$ cat src/rtl/binary_to_bcd_sequential.sv
// -----------------------------------------------------------------------------
// binary_to_bcd_sequential
//
// Iterative Double-Dabble binary-to-BCD converter. A single add-3/shift step
// datapath is reused once per clock, so an N-bit operand takes N cycles
// instead of an N-deep combinational chain.
//
// Handshakes (both sides): a transfer happens on a rising clock edge where
// valid && ready are both high. The producer holds valid (and data) until the
// transfer; the converter raises input_ready only in IDLE and holds
// output_valid/output_bcd stable in DONE until output_ready is seen.
//
// Ports
//   clock         rising-edge clock
//   reset         synchronous, active-high
//   input_valid   operand valid
//   input_ready   converter idle and able to accept an operand
//   input_binary  unsigned operand, sampled only on the accepting edge
//   output_valid  result valid (state DONE)
//   output_ready  consumer accepts the result
//   output_bcd    packed BCD result, digit 0 in bits [3:0]
//   busy          conversion in progress (state CONVERT)
// -----------------------------------------------------------------------------

// Decimal digits needed for a w-bit unsigned value: floor(w*log10(2))+1,
// with log10(2) approximated as 1233/4096.
`ifndef BINARY_TO_BCD_WIDTH
`define BINARY_TO_BCD_WIDTH(w) (((((w) * 1233) >> 12)) + 1)
`endif

module binary_to_bcd_sequential #(
   parameter int WIDTH_BINARY = 8,
   parameter int WIDTH_BCD    = `BINARY_TO_BCD_WIDTH(WIDTH_BINARY) * 4
) (
   input  logic                    clock,
   input  logic                    reset,
   input  logic                    input_valid,
   output logic                    input_ready,
   input  logic [WIDTH_BINARY-1:0] input_binary,
   output logic                    output_valid,
   input  logic                    output_ready,
   output logic [WIDTH_BCD-1:0]    output_bcd,
   output logic                    busy
);

   localparam int CW = $clog2(WIDTH_BINARY + 1);
   localparam int SW = WIDTH_BCD + WIDTH_BINARY;
   localparam int ND = WIDTH_BCD / 4;

   typedef enum logic [1:0] {
      ST_IDLE    = 2'd0,
      ST_CONVERT = 2'd1,
      ST_DONE    = 2'd2
   } state_t;

   state_t                state_q, state_d;
   logic [SW-1:0]         scratch_q, scratch_d;
   logic [CW-1:0]         count_q, count_d;
   logic [WIDTH_BCD-1:0]  bcd_q, bcd_d;

   logic [SW-1:0]         adjusted;
   logic [SW-1:0]         stepped;

   // ---------------------------------------------------------------- state register
   always_ff @(posedge clock) begin
      if (reset) begin
         state_q <= ST_IDLE;
      end else begin
         state_q <= state_d;
      end
   end

   // ---------------------------------------------------------------- next state
   always_comb begin
      state_d = state_q;
      case (state_q)
         ST_IDLE: begin
            if (input_valid) state_d = ST_CONVERT;
         end
         ST_CONVERT: begin
            if (count_q == CW'(1)) state_d = ST_DONE;
         end
         ST_DONE: begin
            if (output_ready) state_d = ST_IDLE;
         end
         default: state_d = ST_IDLE;  // illegal encoding recovers to IDLE
      endcase
   end

   // ---------------------------------------------------------------- outputs
   always_comb begin
      input_ready  = 1'b0;
      output_valid = 1'b0;
      busy         = 1'b0;
      case (state_q)
         ST_IDLE:    input_ready  = 1'b1;
         ST_CONVERT: busy         = 1'b1;
         ST_DONE:    output_valid = 1'b1;
         default: begin
            input_ready  = 1'b0;
            output_valid = 1'b0;
            busy         = 1'b0;
         end
      endcase
   end

   assign output_bcd = bcd_q;

   // ---------------------------------------------------------------- step datapath
   // Digits >= 5 get +3 (carry out of the nibble is dropped), then the whole
   // scratch shifts left by one with a zero fill. Digits above WIDTH_BCD are
   // simply never represented, which yields the result mod 10^ND.
   always_comb begin
      adjusted = scratch_q;
      for (int i = 0; i < ND; i++) begin
         if (scratch_q[WIDTH_BINARY + 4*i +: 4] >= 4'd5) begin
            adjusted[WIDTH_BINARY + 4*i +: 4] = scratch_q[WIDTH_BINARY + 4*i +: 4] + 4'd3;
         end
      end
      stepped = {adjusted[SW-2:0], 1'b0};
   end

   always_comb begin
      scratch_d = scratch_q;
      count_d   = count_q;
      bcd_d     = bcd_q;
      case (state_q)
         ST_IDLE: begin
            if (input_valid) begin
               scratch_d = {{WIDTH_BCD{1'b0}}, input_binary};
               count_d   = CW'(WIDTH_BINARY);
            end
         end
         ST_CONVERT: begin
            scratch_d = stepped;
            count_d   = count_q - CW'(1);
            if (count_q == CW'(1)) bcd_d = stepped[SW-1 -: WIDTH_BCD];
         end
         default: begin
            scratch_d = scratch_q;
         end
      endcase
   end

   always_ff @(posedge clock) begin
      if (reset) begin
         scratch_q <= '0;
         count_q   <= '0;
         bcd_q     <= '0;
      end else begin
         scratch_q <= scratch_d;
         count_q   <= count_d;
         bcd_q     <= bcd_d;
      end
   end

endmodule

$ cat config.mk
export PLATFORM = ihp-sg13g2
export DESIGN_NAME = binary_to_bcd_sequential
export DESIGN_NICKNAME = d
export VERILOG_FILES = /design/src/rtl/binary_to_bcd_sequential.sv
export SDC_FILE = /design/constraint.sdc
export NUM_CORES = 1
export LEC_CHECK = 0
export BUFFER_PORTS_ARGS = -buffer_cell sg13g2_buf_2
export CAP_MARGIN = 20
export CORE_MARGIN = 20
export CORE_UTILIZATION = 57
export DETAILED_ROUTE_END_ITERATION = 16
export GPL_ROUTABILITY_DRIVEN = 0
export GPL_TIMING_DRIVEN = 0
export PLACE_DENSITY = 0.9
export SETUP_SLACK_MARGIN = 0.4
export SYNTH_ARGS = -nofsm -noshare
export SYNTH_HDL_FRONTEND = slang
export SYNTH_SLANG_ARGS = --single-unit
$ cat constraint.sdc
create_clock -name clock -period 1.15 [get_ports clock]
set_clock_uncertainty 0.05 [all_clocks]
set_input_delay 0.0575 -clock clock [delete_from_list [all_inputs] [get_ports clock]]
set_output_delay 0.0575 -clock clock [all_outputs]
set_load 0.05 [all_outputs]
======== Word level (Yosys, flattened, before mapping) ========
Index checks and enable logic that the tools add are counted.
cells by class
  order comparisons ....................... 3
  mux-type cells .......................... 14
  equal/unequal tests ..................... 6
  reductions and logical operators ........ 5
  add/subtract/negate cells ............... 4
operators by type and width
  operator                                             number
  case mux 20 bit (2 select lines)                     1
  2-to-1 mux 20 bit                                    1
  >= comparator 4 x 3 -> 1 bit, second input constant  3
  2-to-1 mux 4 bit                                     3
  adder 4 x 2 -> 4 bit, second input constant          2
  case mux 4 bit (2 select lines)                      1
  2-to-1 mux 2 bit                                     3
  != test 2 bit, second input constant                 3
  case mux 2 bit (3 select lines)                      1
  == test 4 x 1 -> 1 bit, second input constant        1
  AND reduction 2 bit                                  2
  subtractor 4 x 1 -> 4 bit, second input constant     1
  adder 3 x 2 -> 3 bit, second input constant          1
  2-to-1 mux 1 bit                                     3
  2-to-1 mux 3 bit                                     1
  AND reduction 3 bit                                  1
  == test 2 x 1 -> 1 bit, second input constant        1
  == test 2 bit, second input constant                 1
  logical NOT 2 bit                                    1
  nonzero test 2 bit                                   1
storage, ports and cells
  output and inout bits ................... 15
  input bits .............................. 12
  register bits ........................... 38
  word-level logic and storage cells ...... 36

======== Depth between registers and ports, before layout ========
Gate-level depths: netlist (run 1).
  word-level depth ........................ 3
  mapped depth ............................ 5
  mapped depth without buffers ............ 5

======== Worst setup path before layout (run 1) ========
OpenSTA, ideal clock, no wires.
  kind .................................... flip-flop to flip-flop
  from .................................... register state_q[0]
  to ...................................... register scratch_q[0]
  cell stages (with the launch flop) ...... 5
  setup time .............................. 123 ps
  arrival time ............................ 865 ps
  data required time ...................... 977 ps
  path slack .............................. 113 ps
  path through ............................ dfrbpq_1 > nor2_1 > and2_1 > a22oi_1 > nor2_1
between the ends
  cells in the longest elaborated chain, start to end .. 3
  elaborated cells between the ends (all ways) .. 6
  those cells by class .................... eq/ne (2); mux (1); reduce/logical (3)
RTL lines
  element                                                                      line  text
  from (decl)                                                                  56    state_t state_q, state_d;
  from (signal assigned)                                                       69    state_q <= state_d;
  == test 2 x 1 -> 1 bit / logical NOT 2 bit (equally long branches)           127   case (state_q)
  nonzero test 2 bit (no source line) / != test 2 bit (equally long branches)  n/a
  AND reduction 2 bit (no source line)                                         n/a
  to (signal assigned)                                                         151   scratch_q <= scratch_d;
  to (decl)                                                                    57    logic [SW-1:0] scratch_q, scratch_d;
Several ways; a longest one is shown, not always the timed one.
A chain may end at the register's enable or synchronous reset.

======== Final worst setup path (run 1) ========
  from .................................... register count_q[1]
  to ...................................... register bcd_q[8], in the netlist output_bcd[8]
between the ends
  cells in the longest elaborated chain, start to end .. 2
RTL lines
  element                               line  text
  from (decl)                           58    logic [CW-1:0] count_q, count_d;
  from (signal assigned)                152   count_q <= count_d;
  == test 4 x 1 -> 1 bit                137   if (count_q == CW'(1)) bcd_d = stepped[SW-1 -: WIDTH_BCD];
  AND reduction 2 bit (no source line)  n/a
  to (signal assigned)                  149   bcd_q <= '0;
  to (signal assigned)                  153   bcd_q <= bcd_d;
  to (decl)                             59    logic [WIDTH_BCD-1:0] bcd_q, bcd_d;
Every way passes these cells.

==> results of run 1 <==
-- layer usage --
layer / vias up / part of all wire, % / GRT usage, %
Metal1: 944 / - / -
Metal2: 1007 / 47 / 24.8
Metal3: 198 / 38 / 13.0
Metal4: 0 / 15 / 0.546
Metal5: - / 0 / 0
-- layout make-up --
class	instances	area, um2
tie	38	276
inverter	7	61.7
multi-input combinational	154	1670
sequential	38	1870
clock buffer	13	160
buffer	6	92.5
timing repair buffer	69	943
clock inverter	2	10.9
fill	136	504
-- logic make-up after synthesis --
group / count (synthesis) / synth area share (%)
simple gates: 102 / 25.1
compound gates: 40 / 12.0
other cells: 1 / 0.210
buf+inv: 13 / 3.09
flops: 38 / 53.8
xor+xnor: 5 / 2.10
mux: 7 / 3.67
-- power groups by stage --
stage                     clock network, mW  registers, mW  logic, mW
after floorplan                           0           1.92      0.189
final                                 0.673           1.90      0.494
after detailed placement                  0           1.91      0.275
after global routing                  0.729           1.90      0.516
after CTS                             0.653           1.89      0.416
after global placement                    0           1.91      0.262
-- registers in the layout (all words and copies together) (netlist names) --
signal,flops
scratch_q,20
output_bcd,12
count_q,4
state_q,2
-- path summary, 6_finish.rpt --
check,from,end,cells past startpoint
hold / removal,input_valid,count_q[1],3
setup reg to reg,count_q[1],output_bcd[8],6
hold reg to reg,output_bcd[1],output_bcd[1],2
setup / recovery,count_q[1],output_bcd[8],6
-- per-stage QoR --
stage	setup WS, ns	cell area (um2)	total power, mW	hold slack, ns	util, %
after floorplan	0.202	3850	2.11	0.113	-
after CTS	0.108	4940	2.96	0.0147	88.4
after detailed placement	-0.186	4130	2.19	0.192	74.0
final	0.0346	5080	3.06	0.0392	91.0
after global placement	0.0798	4070	2.17	0.202	72.9
after global routing	-0.0171	5080	3.14	0.0331	91.0
-- cell usage after synthesis (2+ instances only) --
master and count:
nor2_1 40, dfrbpq_1 38, nor3_1 18, nand2_1 17, o21ai_1 15, a22oi_1 10
a21oi_1 8, mux2_1 7, nand2b_1 6, inv_1 5, and2_1 4, buf_1 4
nor4_1 4, or2_1 4, a21oi_2 3, a221oi_1 3, nand2_2 3, xnor2_1 3
xor2_1 2
-- worst reg2reg max path: cells and delay by family (launching register included) --
kind                   cells  stage delay (ns)
buffers and inverters      2             0.18
AOI/OAI and AO/OA          1             0.07
and+or+nand+nor            3             0.47
DFF                        1             0.20
-- what timing repair did --
item	4_1_cts	5_1_grt
gates resized for setup	53	14
endpoints found under the hold margin	5	0
setup endpoints to repair	41	41
hold buffers	4	0
setup buffers	24	8
pin swaps	19	12
==> impl_metrics.ini, run 1 <==
[detailed_routing]
via_per_inst = 6.57
drt_iter0_markers = 236
dr.pass1.iters = 4
ant_nets = 0
route.metal4.wl_mm = 1.53
routed_wirelength_mm = 10.3
wl_metal3_mm = 3.97
vias = 2149
wl_metal2_mm = 4.82
drc_errors = 0
wl_per_cell_um = 31.6

[place]
dp.cells = 276
io_buffer_count = 25
post-dp-hpwl_mm = 4.95

[power]
p_switching_uw = 624
power_frac_comb_pct = 16.1
peakVddDrop_v = 0.00529
p_seq_share_pct = 61.9
p_leak_nw = 85.5
p_sw_share_pct = 20.4
p_int_mw = 2.44
power_density_mw_per_mm2 = 603
p_clk_share_pct = 22.0

[critical_path]
path_cells = nor4_2 -> nor2b_2 -> buf_8 -> buf_16 -> o21ai_1 -> nor2_1
cp_slowest_cell = nor2b_2
cp_max_fo = 8
rrSetupSlack_ns = 0.03
crit_family = simple AND/OR/NAND/NOR gates
cpPeakStageDelay_ns = 0.21
cp.required_ns = 1.21
setup.worst_path.start_class = flip-flop
endpoint_kind = flip-flop
critPathBufInv = 2
worstPathArrival_ns = 1.18
crit_type = reg2reg

[global_route]
grt_overflow = 0
grt_pass1_wl_mm = 13.7
globalRouteTotalUtil_pct = 9.18
grt_pass1_vias = 1965
antenna_found_initial = 0
grt_max_degree = 9

[timing]
drv_fanout = 0
report.final.slew_viol_count = 0
slew_headroom_pct = 88.6
max_freq_mhz = 897
tns_ns = 0
min_period_ns = 1.12
worst_pin_slew_ns = 0.285
rsz0062_at_grt = yes
setup_violations = 0
finalHoldViolCount = 0
period_share_pct = 97.0

[synth]
ys_top_cells_by_area = dfrbpq_1 (54%), nor2_1 (8.4%), nor3_1 (4.7%), o21ai_1 (3.9%), mux2_1 (3.7%)
ys_ff_latch = 38
netlist.area_leader.share_pct = 53.8
synth_area_leader_cell = dfrbpq_1
yosysWarnings = 1
syn_inst = 206
avgSynthCellArea_um2 = 16.8
synth.distinct_cells = 31
ys_seq_area_share_pct = 53.8
synth_ff_type = dfrbpq_1
synth.cell_area_mm2 = 0.00346

[finish]
antenna_cells = 0
drive_gt1_share_pct = 32.1
final_common_cell = tiehi
final_cell_mix = tiehi (38), dfrbpq_1 (33), nor2_1 (30), buf_2 (29), buf_1 (28)
synthToLayoutAreaGrowth_pct = 46.8
final_nets = 335
final_cells = 327

[clocking]
clk_pin_slew_worst_paths_ns = 0.05
cts_buffers = 9
cts_tree = done
ctsLongestPathBuffers = 2
cts.sink_count = 38
insertion_delay_ns = 0.24
htreeDepth = 3
root_buffer = buf_4

[worst_hold_path]
worst_hold_path_type = in2reg

[job]
cap_violations = 0

[die]
std_cell_rows = 19
pin_count = 27
die_h_um = 118
start_util_pct = 62.0
dieArea_mm2 = 0.0139
core_mm2 = 0.00558
n_tap_cell = 0
die_w_um = 118

[status]
status = completed
(Power assumes the default switching activity.)
==> inputs of run 2 (changes only) <==
--- a/config.mk
+++ b/config.mk
@@ -7,7 +7,7 @@
 export LEC_CHECK = 0
 export BUFFER_PORTS_ARGS = -buffer_cell sg13g2_buf_2
 export CAP_MARGIN = 20
-export CORE_MARGIN = 20
+export CORE_MARGIN = 25
 export CORE_UTILIZATION = 57
 export DETAILED_ROUTE_END_ITERATION = 16
 export GPL_ROUTABILITY_DRIVEN = 0
==> impl_metrics.ini, run 2 (synthesis results as in run 1) <==
[status]
status = finished, violations left
violations = negative setup slack

[timing]
max_freq_mhz = 860
drv_fanout = 0
slew_headroom_pct = 88.9
rsz0062_at_grt = yes
setup_violations = 1
tns_ns = -0.0131
min_period_ns = 1.16
period_share_pct = 101
report.final.slew_viol_count = 0
worst_pin_slew_ns = 0.279
layout_setup_ws_ns = -0.0131
finalHoldViolCount = 0

[finish]
antenna_cells = 0
largest_reg_flops = 20
drive_gt1_share_pct = 32.5
final_cell_mix = tiehi (38), dfrbpq_1 (34), buf_1 (30), nor2_1 (29), buf_2 (23)
fillers = 169
final_core_util_pct = 89.2
final_common_cell = tiehi
final_nets = 336
synthToLayoutAreaGrowth_pct = 50.6
regMostFlops = scratch_q

[die]
n_tap_cell = 0
start_util_pct = 59.3
std_cell_rows = 20
dieArea_mm2 = 0.0164
die_h_um = 128
die_w_um = 128
pin_count = 27
core_mm2 = 0.00584

[detailed_routing]
wl_metal2_mm = 5.19
drc_errors = 0
dr.pass1.iters = 4
routed_wirelength_mm = 10.7
drt_iter0_markers = 292
wl_metal3_mm = 3.96
vias = 2119
wl_per_cell_um = 32.4
ant_nets = 0
route.metal4.wl_mm = 1.50
via_per_inst = 6.44

[clocking]
cts_tree = done
insertion_delay_ns = 0.24
ctsLongestPathBuffers = 2
cts.sink_count = 38
clk_pin_slew_worst_paths_ns = 0.06
root_buffer = buf_4
cts_buffers = 9
htreeDepth = 3

[global_route]
globalRouteTotalUtil_pct = 7.55
grt_pass1_vias = 1856
grt_pass1_wl_mm = 13.1
grt_overflow = 0
antenna_found_initial = 0
grt_max_degree = 9

[critical_path]
setup.worst_path.start_class = flip-flop
r2r-end = scratch_q[3]
cp_max_fo = 8
r2r-start = state_q[1]
cp.required_ns = 1.19
rrSetupSlack_ns = -0.01
worstPathArrival_ns = 1.20
worstRegToRegCells = 9
endpoint_kind = flip-flop
crit_type = reg2reg

[place]
io_buffer_count = 25
post-dp-hpwl_mm = 4.97

[power]
power_mw = 3.13
p_leak_nw = 91.4
power_density_mw_per_mm2 = 601
peakVddDrop_v = 0.00578

[worst_hold_path]
hp-start = input_valid
holdPathStages = 3
hold-path-endpoint = count_q[3]
worst_hold_path_type = in2reg

[job]
cap_violations = 0
## run 2: changes by cell type in the layout (fill, tap and decap cells not counted)
cell / before / now
buf_2: 29 / 23
buf_4: 9 / 12
buf_1: 28 / 30
buf_16: 5 / 7
buf_8: 13 / 15
a21oi_1: 6 / 5
a21oi_2: 5 / 6
dfrbpq_1: 33 / 34
dfrbpq_2: 5 / 4
dlygate4sd3_1: 4 / 3
nor2_1: 30 / 29
nor2_2: 11 / 12
## run 2: critical path: stages, from the launching register on
cell and delay, ns:
dfrbpq_2 0.23, buf_1 0.11, buf_8 0.09, inv_4 0.03, nand2_2 0.05, buf_4 0.11, buf_8 0.07, buf_8 0.08
nor2_1 0.05, nor3_1 0.14
## run 2: timing repair
action / CTS / global route
cloned: 0 / 0
hold buffers: 3 / 0
hold endpoints to repair: 4 / 0
setup endpoints to repair: 41 / 42
resized for setup: 48 / 25
pin swaps: 14 / 18
setup buffers: 24 / 10
## run 2: worst max-delay path by stage
stage                from             to  slack, ns
6_report       state_q[1]   scratch_q[3]      -0.01
5_1_grt        state_q[1]   scratch_q[3]      -0.07
4_1_cts        state_q[1]  output_bcd[5]       0.10
3_5_place_dp   count_q[2]  output_bcd[5]      -0.19
3_3_place_gp   count_q[3]  output_bcd[5]       0.08
2_1_floorplan  count_q[2]  output_bcd[4]       0.20
## run 2: layout make-up
type,count,area [um2],area share (%)
sequential,38,1870,35.9
multi-input combinational,154,1670,32.1
timing repair buffer,70,1040,19.9
tie,38,276,5.29
clock buffer,14,167,3.20
buffer,6,114,2.19
inverter,7,61.7,1.18
clock inverter,2,10.9,0.209
## run 2: routing by layer
metal,part of all wire [%],up-vias,global-route usage [%]
Metal5,0.22,-,0
Metal4,14,2,0.550
Metal3,37,190,9.37
Metal2,49,980,21.9
Metal1,-,947,-
## run 2: metrics by stage
stage	setup slack, ns	hold WS, ns	cells	instance area (um2)
floorplan	0.202	0.113	243	3850
global placement	0.0768	0.199	268	4070
detailed placement	-0.191	0.187	276	4130
CTS	0.101	0.0116	319	4950
global route	-0.0739	-0.000393	329	5210
finish	-0.0131	0.00493	329	5210
## run 2: report_power, final
part	switching [mW]	internal, mW	total, mW
registers	0.0333	1.86	1.89
logic	0.254	0.273	0.528
clock network	0.372	0.342	0.714
==> inputs of run 3 (changes only) <==
--- a/config.mk
+++ b/config.mk
@@ -7,11 +7,11 @@
 export LEC_CHECK = 0
 export BUFFER_PORTS_ARGS = -buffer_cell sg13g2_buf_2
 export CAP_MARGIN = 20
+export CORE_ASPECT_RATIO = 1.2
 export CORE_MARGIN = 25
 export CORE_UTILIZATION = 57
 export DETAILED_ROUTE_END_ITERATION = 16
 export GPL_ROUTABILITY_DRIVEN = 0
-export GPL_TIMING_DRIVEN = 0
 export PLACE_DENSITY = 0.9
 export SETUP_SLACK_MARGIN = 0.4
 export SYNTH_ARGS = -nofsm -noshare
==> impl_metrics.ini, run 3 (synthesis results as in run 1) <==
[status]
status = completed

[timing]
max_freq_mhz = 974
period_share_pct = 89.3
setup_violations = 0
rsz0062_at_grt = yes
slew_headroom_pct = 91.4
min_period_ns = 1.03
worst_pin_slew_ns = 0.216
finalHoldViolCount = 0
drv_fanout = 0
tns_ns = 0
report.final.slew_viol_count = 0

[power]
p_clk_share_pct = 22.1
peakVddDrop_v = 0.0103
power_frac_comb_pct = 14.8
p_int_mw = 2.42
p_switching_uw = 580
power_density_mw_per_mm2 = 594
p_leak_nw = 98.4
p_sw_share_pct = 19.3
p_seq_share_pct = 63.1

[critical_path]
cpPeakStageDelay_ns = 0.22
endpoint_kind = flip-flop
cp.required_ns = 1.20
crit_type = reg2reg
worstRegToRegCells = 6
worstPathArrival_ns = 1.07
cp_max_fo = 7
cp_slowest_cell = dfrbpq_2
path_cells = nand2b_2 -> buf_2 -> buf_8 -> mux2_1 -> nor2_2 -> nor3_2
setup.worst_path.start_class = flip-flop

[finish]
multi_input_area_mm2 = 0.00169
synthToLayoutAreaGrowth_pct = 45.9
register_area_mm2 = 0.00188
largest_reg_flops = 20
final_cell_mix = tiehi (38), buf_2 (35), nor2_1 (32), dfrbpq_1 (29), buf_1 (26)
antenna_cells = 0
final_core_util_pct = 86.1
final_common_cell = tiehi
final_nets = 337
regMostFlops = scratch_q
drive_gt1_share_pct = 36.1
fillers = 181

[clocking]
clk_pin_slew_worst_paths_ns = 0.05
cts_buffers = 9
root_buffer = buf_4
insertion_delay_ns = 0.23
htreeDepth = 3
cts_tree = done
cts.sink_count = 38
ctsLongestPathBuffers = 2

[detailed_routing]
routed_wirelength_mm = 8.57
ant_nets = 0
dr.pass1.iters = 4
drt_iter0_markers = 229
vias = 1970
drc_errors = 0
route.metal4.wl_um = 886
wl_metal2_mm = 4.37
wl_per_cell_um = 26.0
wl_metal3_mm = 3.31
via_per_inst = 5.97

[global_route]
grt_pass1_vias = 1819
globalRouteTotalUtil_pct = 6.52
grt_max_degree = 9
grt_pass1_wl_mm = 11.6
grt_overflow = 0
antenna_found_initial = 0

[die]
std_cell_rows = 22
start_util_pct = 59.0
die_w_um = 121
dieArea_mm2 = 0.0164
n_tap_cell = 0
core_mm2 = 0.00587
pin_count = 27
die_h_um = 135

[worst_hold_path]
worst_hold_path_type = in2reg
holdPathStages = 3

[job]
cap_violations = 0

[place]
io_buffer_count = 26
post-dp-hpwl_mm = 4.92
## run 3: changes by cell type in the layout (fill, tap and decap cells not counted), sizes merged
cell and change:
dlygate4sd3 +1
## run 3: timing repair
item	in CTS	in global routing
gates resized for setup	33	39
hold buffers	4	0
endpoints found under the setup margin	40	41
pin swaps	11	20
endpoints found under the hold margin	5	0
setup buffers	26	8
## run 3: final timing paths
check,slack [ns],from,end
worst max-delay path,0.12,state_q[1],scratch_q[5]
worst min-delay path,0.04,input_valid,count_q[1]
worst max register to register,0.12,state_q[1],scratch_q[5]
worst min register to register,0.26,output_bcd[1],output_bcd[1]
## run 3: area by class of cell
cell class | instances | share of cell area (%)
Clock buffer | 14 | 3.30
Clock inverter | 2 | 0.216
Inverter | 7 | 1.22
Multi-Input combinational cell | 154 | 33.4
Sequential cell | 38 | 37.2
Tie cell | 38 | 5.46
Timing Repair Buffer | 77 | 19.2
## run 3: per-layer routing
| metal | GRT usage, % | vias to the layer above | share of wire, % |
|---|---|---|---|
| Metal1 | - | 949 | - |
| Metal2 | 17.6 | 896 | 51 |
| Metal5 | 0 | - | 0 |
| Metal4 | 0.525 | 0 | 10 |
| Metal3 | 8.98 | 125 | 39 |
## run 3: power by group through the flow
| stage | clock [mW] | combinational [mW] | sequential (mW) |
|---|---|---|---|
| after global routing | 0.730 | 0.475 | 1.89 |
| final | 0.664 | 0.444 | 1.89 |
| after detailed placement | 0 | 0.262 | 1.91 |
| after CTS | 0.666 | 0.368 | 1.89 |
| after floorplan | 0 | 0.189 | 1.92 |
| after global placement | 0 | 0.255 | 1.91 |
## run 3: stage by stage
step | cells | total power [mW] | cell area [um2] | worst slack, ns | hold WS, ns
finish | 330 | 3.00 | 5050 | 0.123 | 0.0387
global route | 330 | 3.10 | 5050 | 0.0742 | 0.0339
CTS | 322 | 2.92 | 4780 | 0.183 | 0.0176
detailed placement | 276 | 2.18 | 4090 | 0.0471 | 0.197
global placement | 276 | 2.17 | 4090 | 0.112 | 0.193
floorplan | 243 | 2.11 | 3850 | 0.202 | 0.113
## run 3: critical path: cells and delay by family (launching register included)
family	cells	cell delay (ns)
buffers and inverters	2	0.20
flip-flops	1	0.22
multiplexers	1	0.14
AND/OR/NAND/NOR	3	0.29
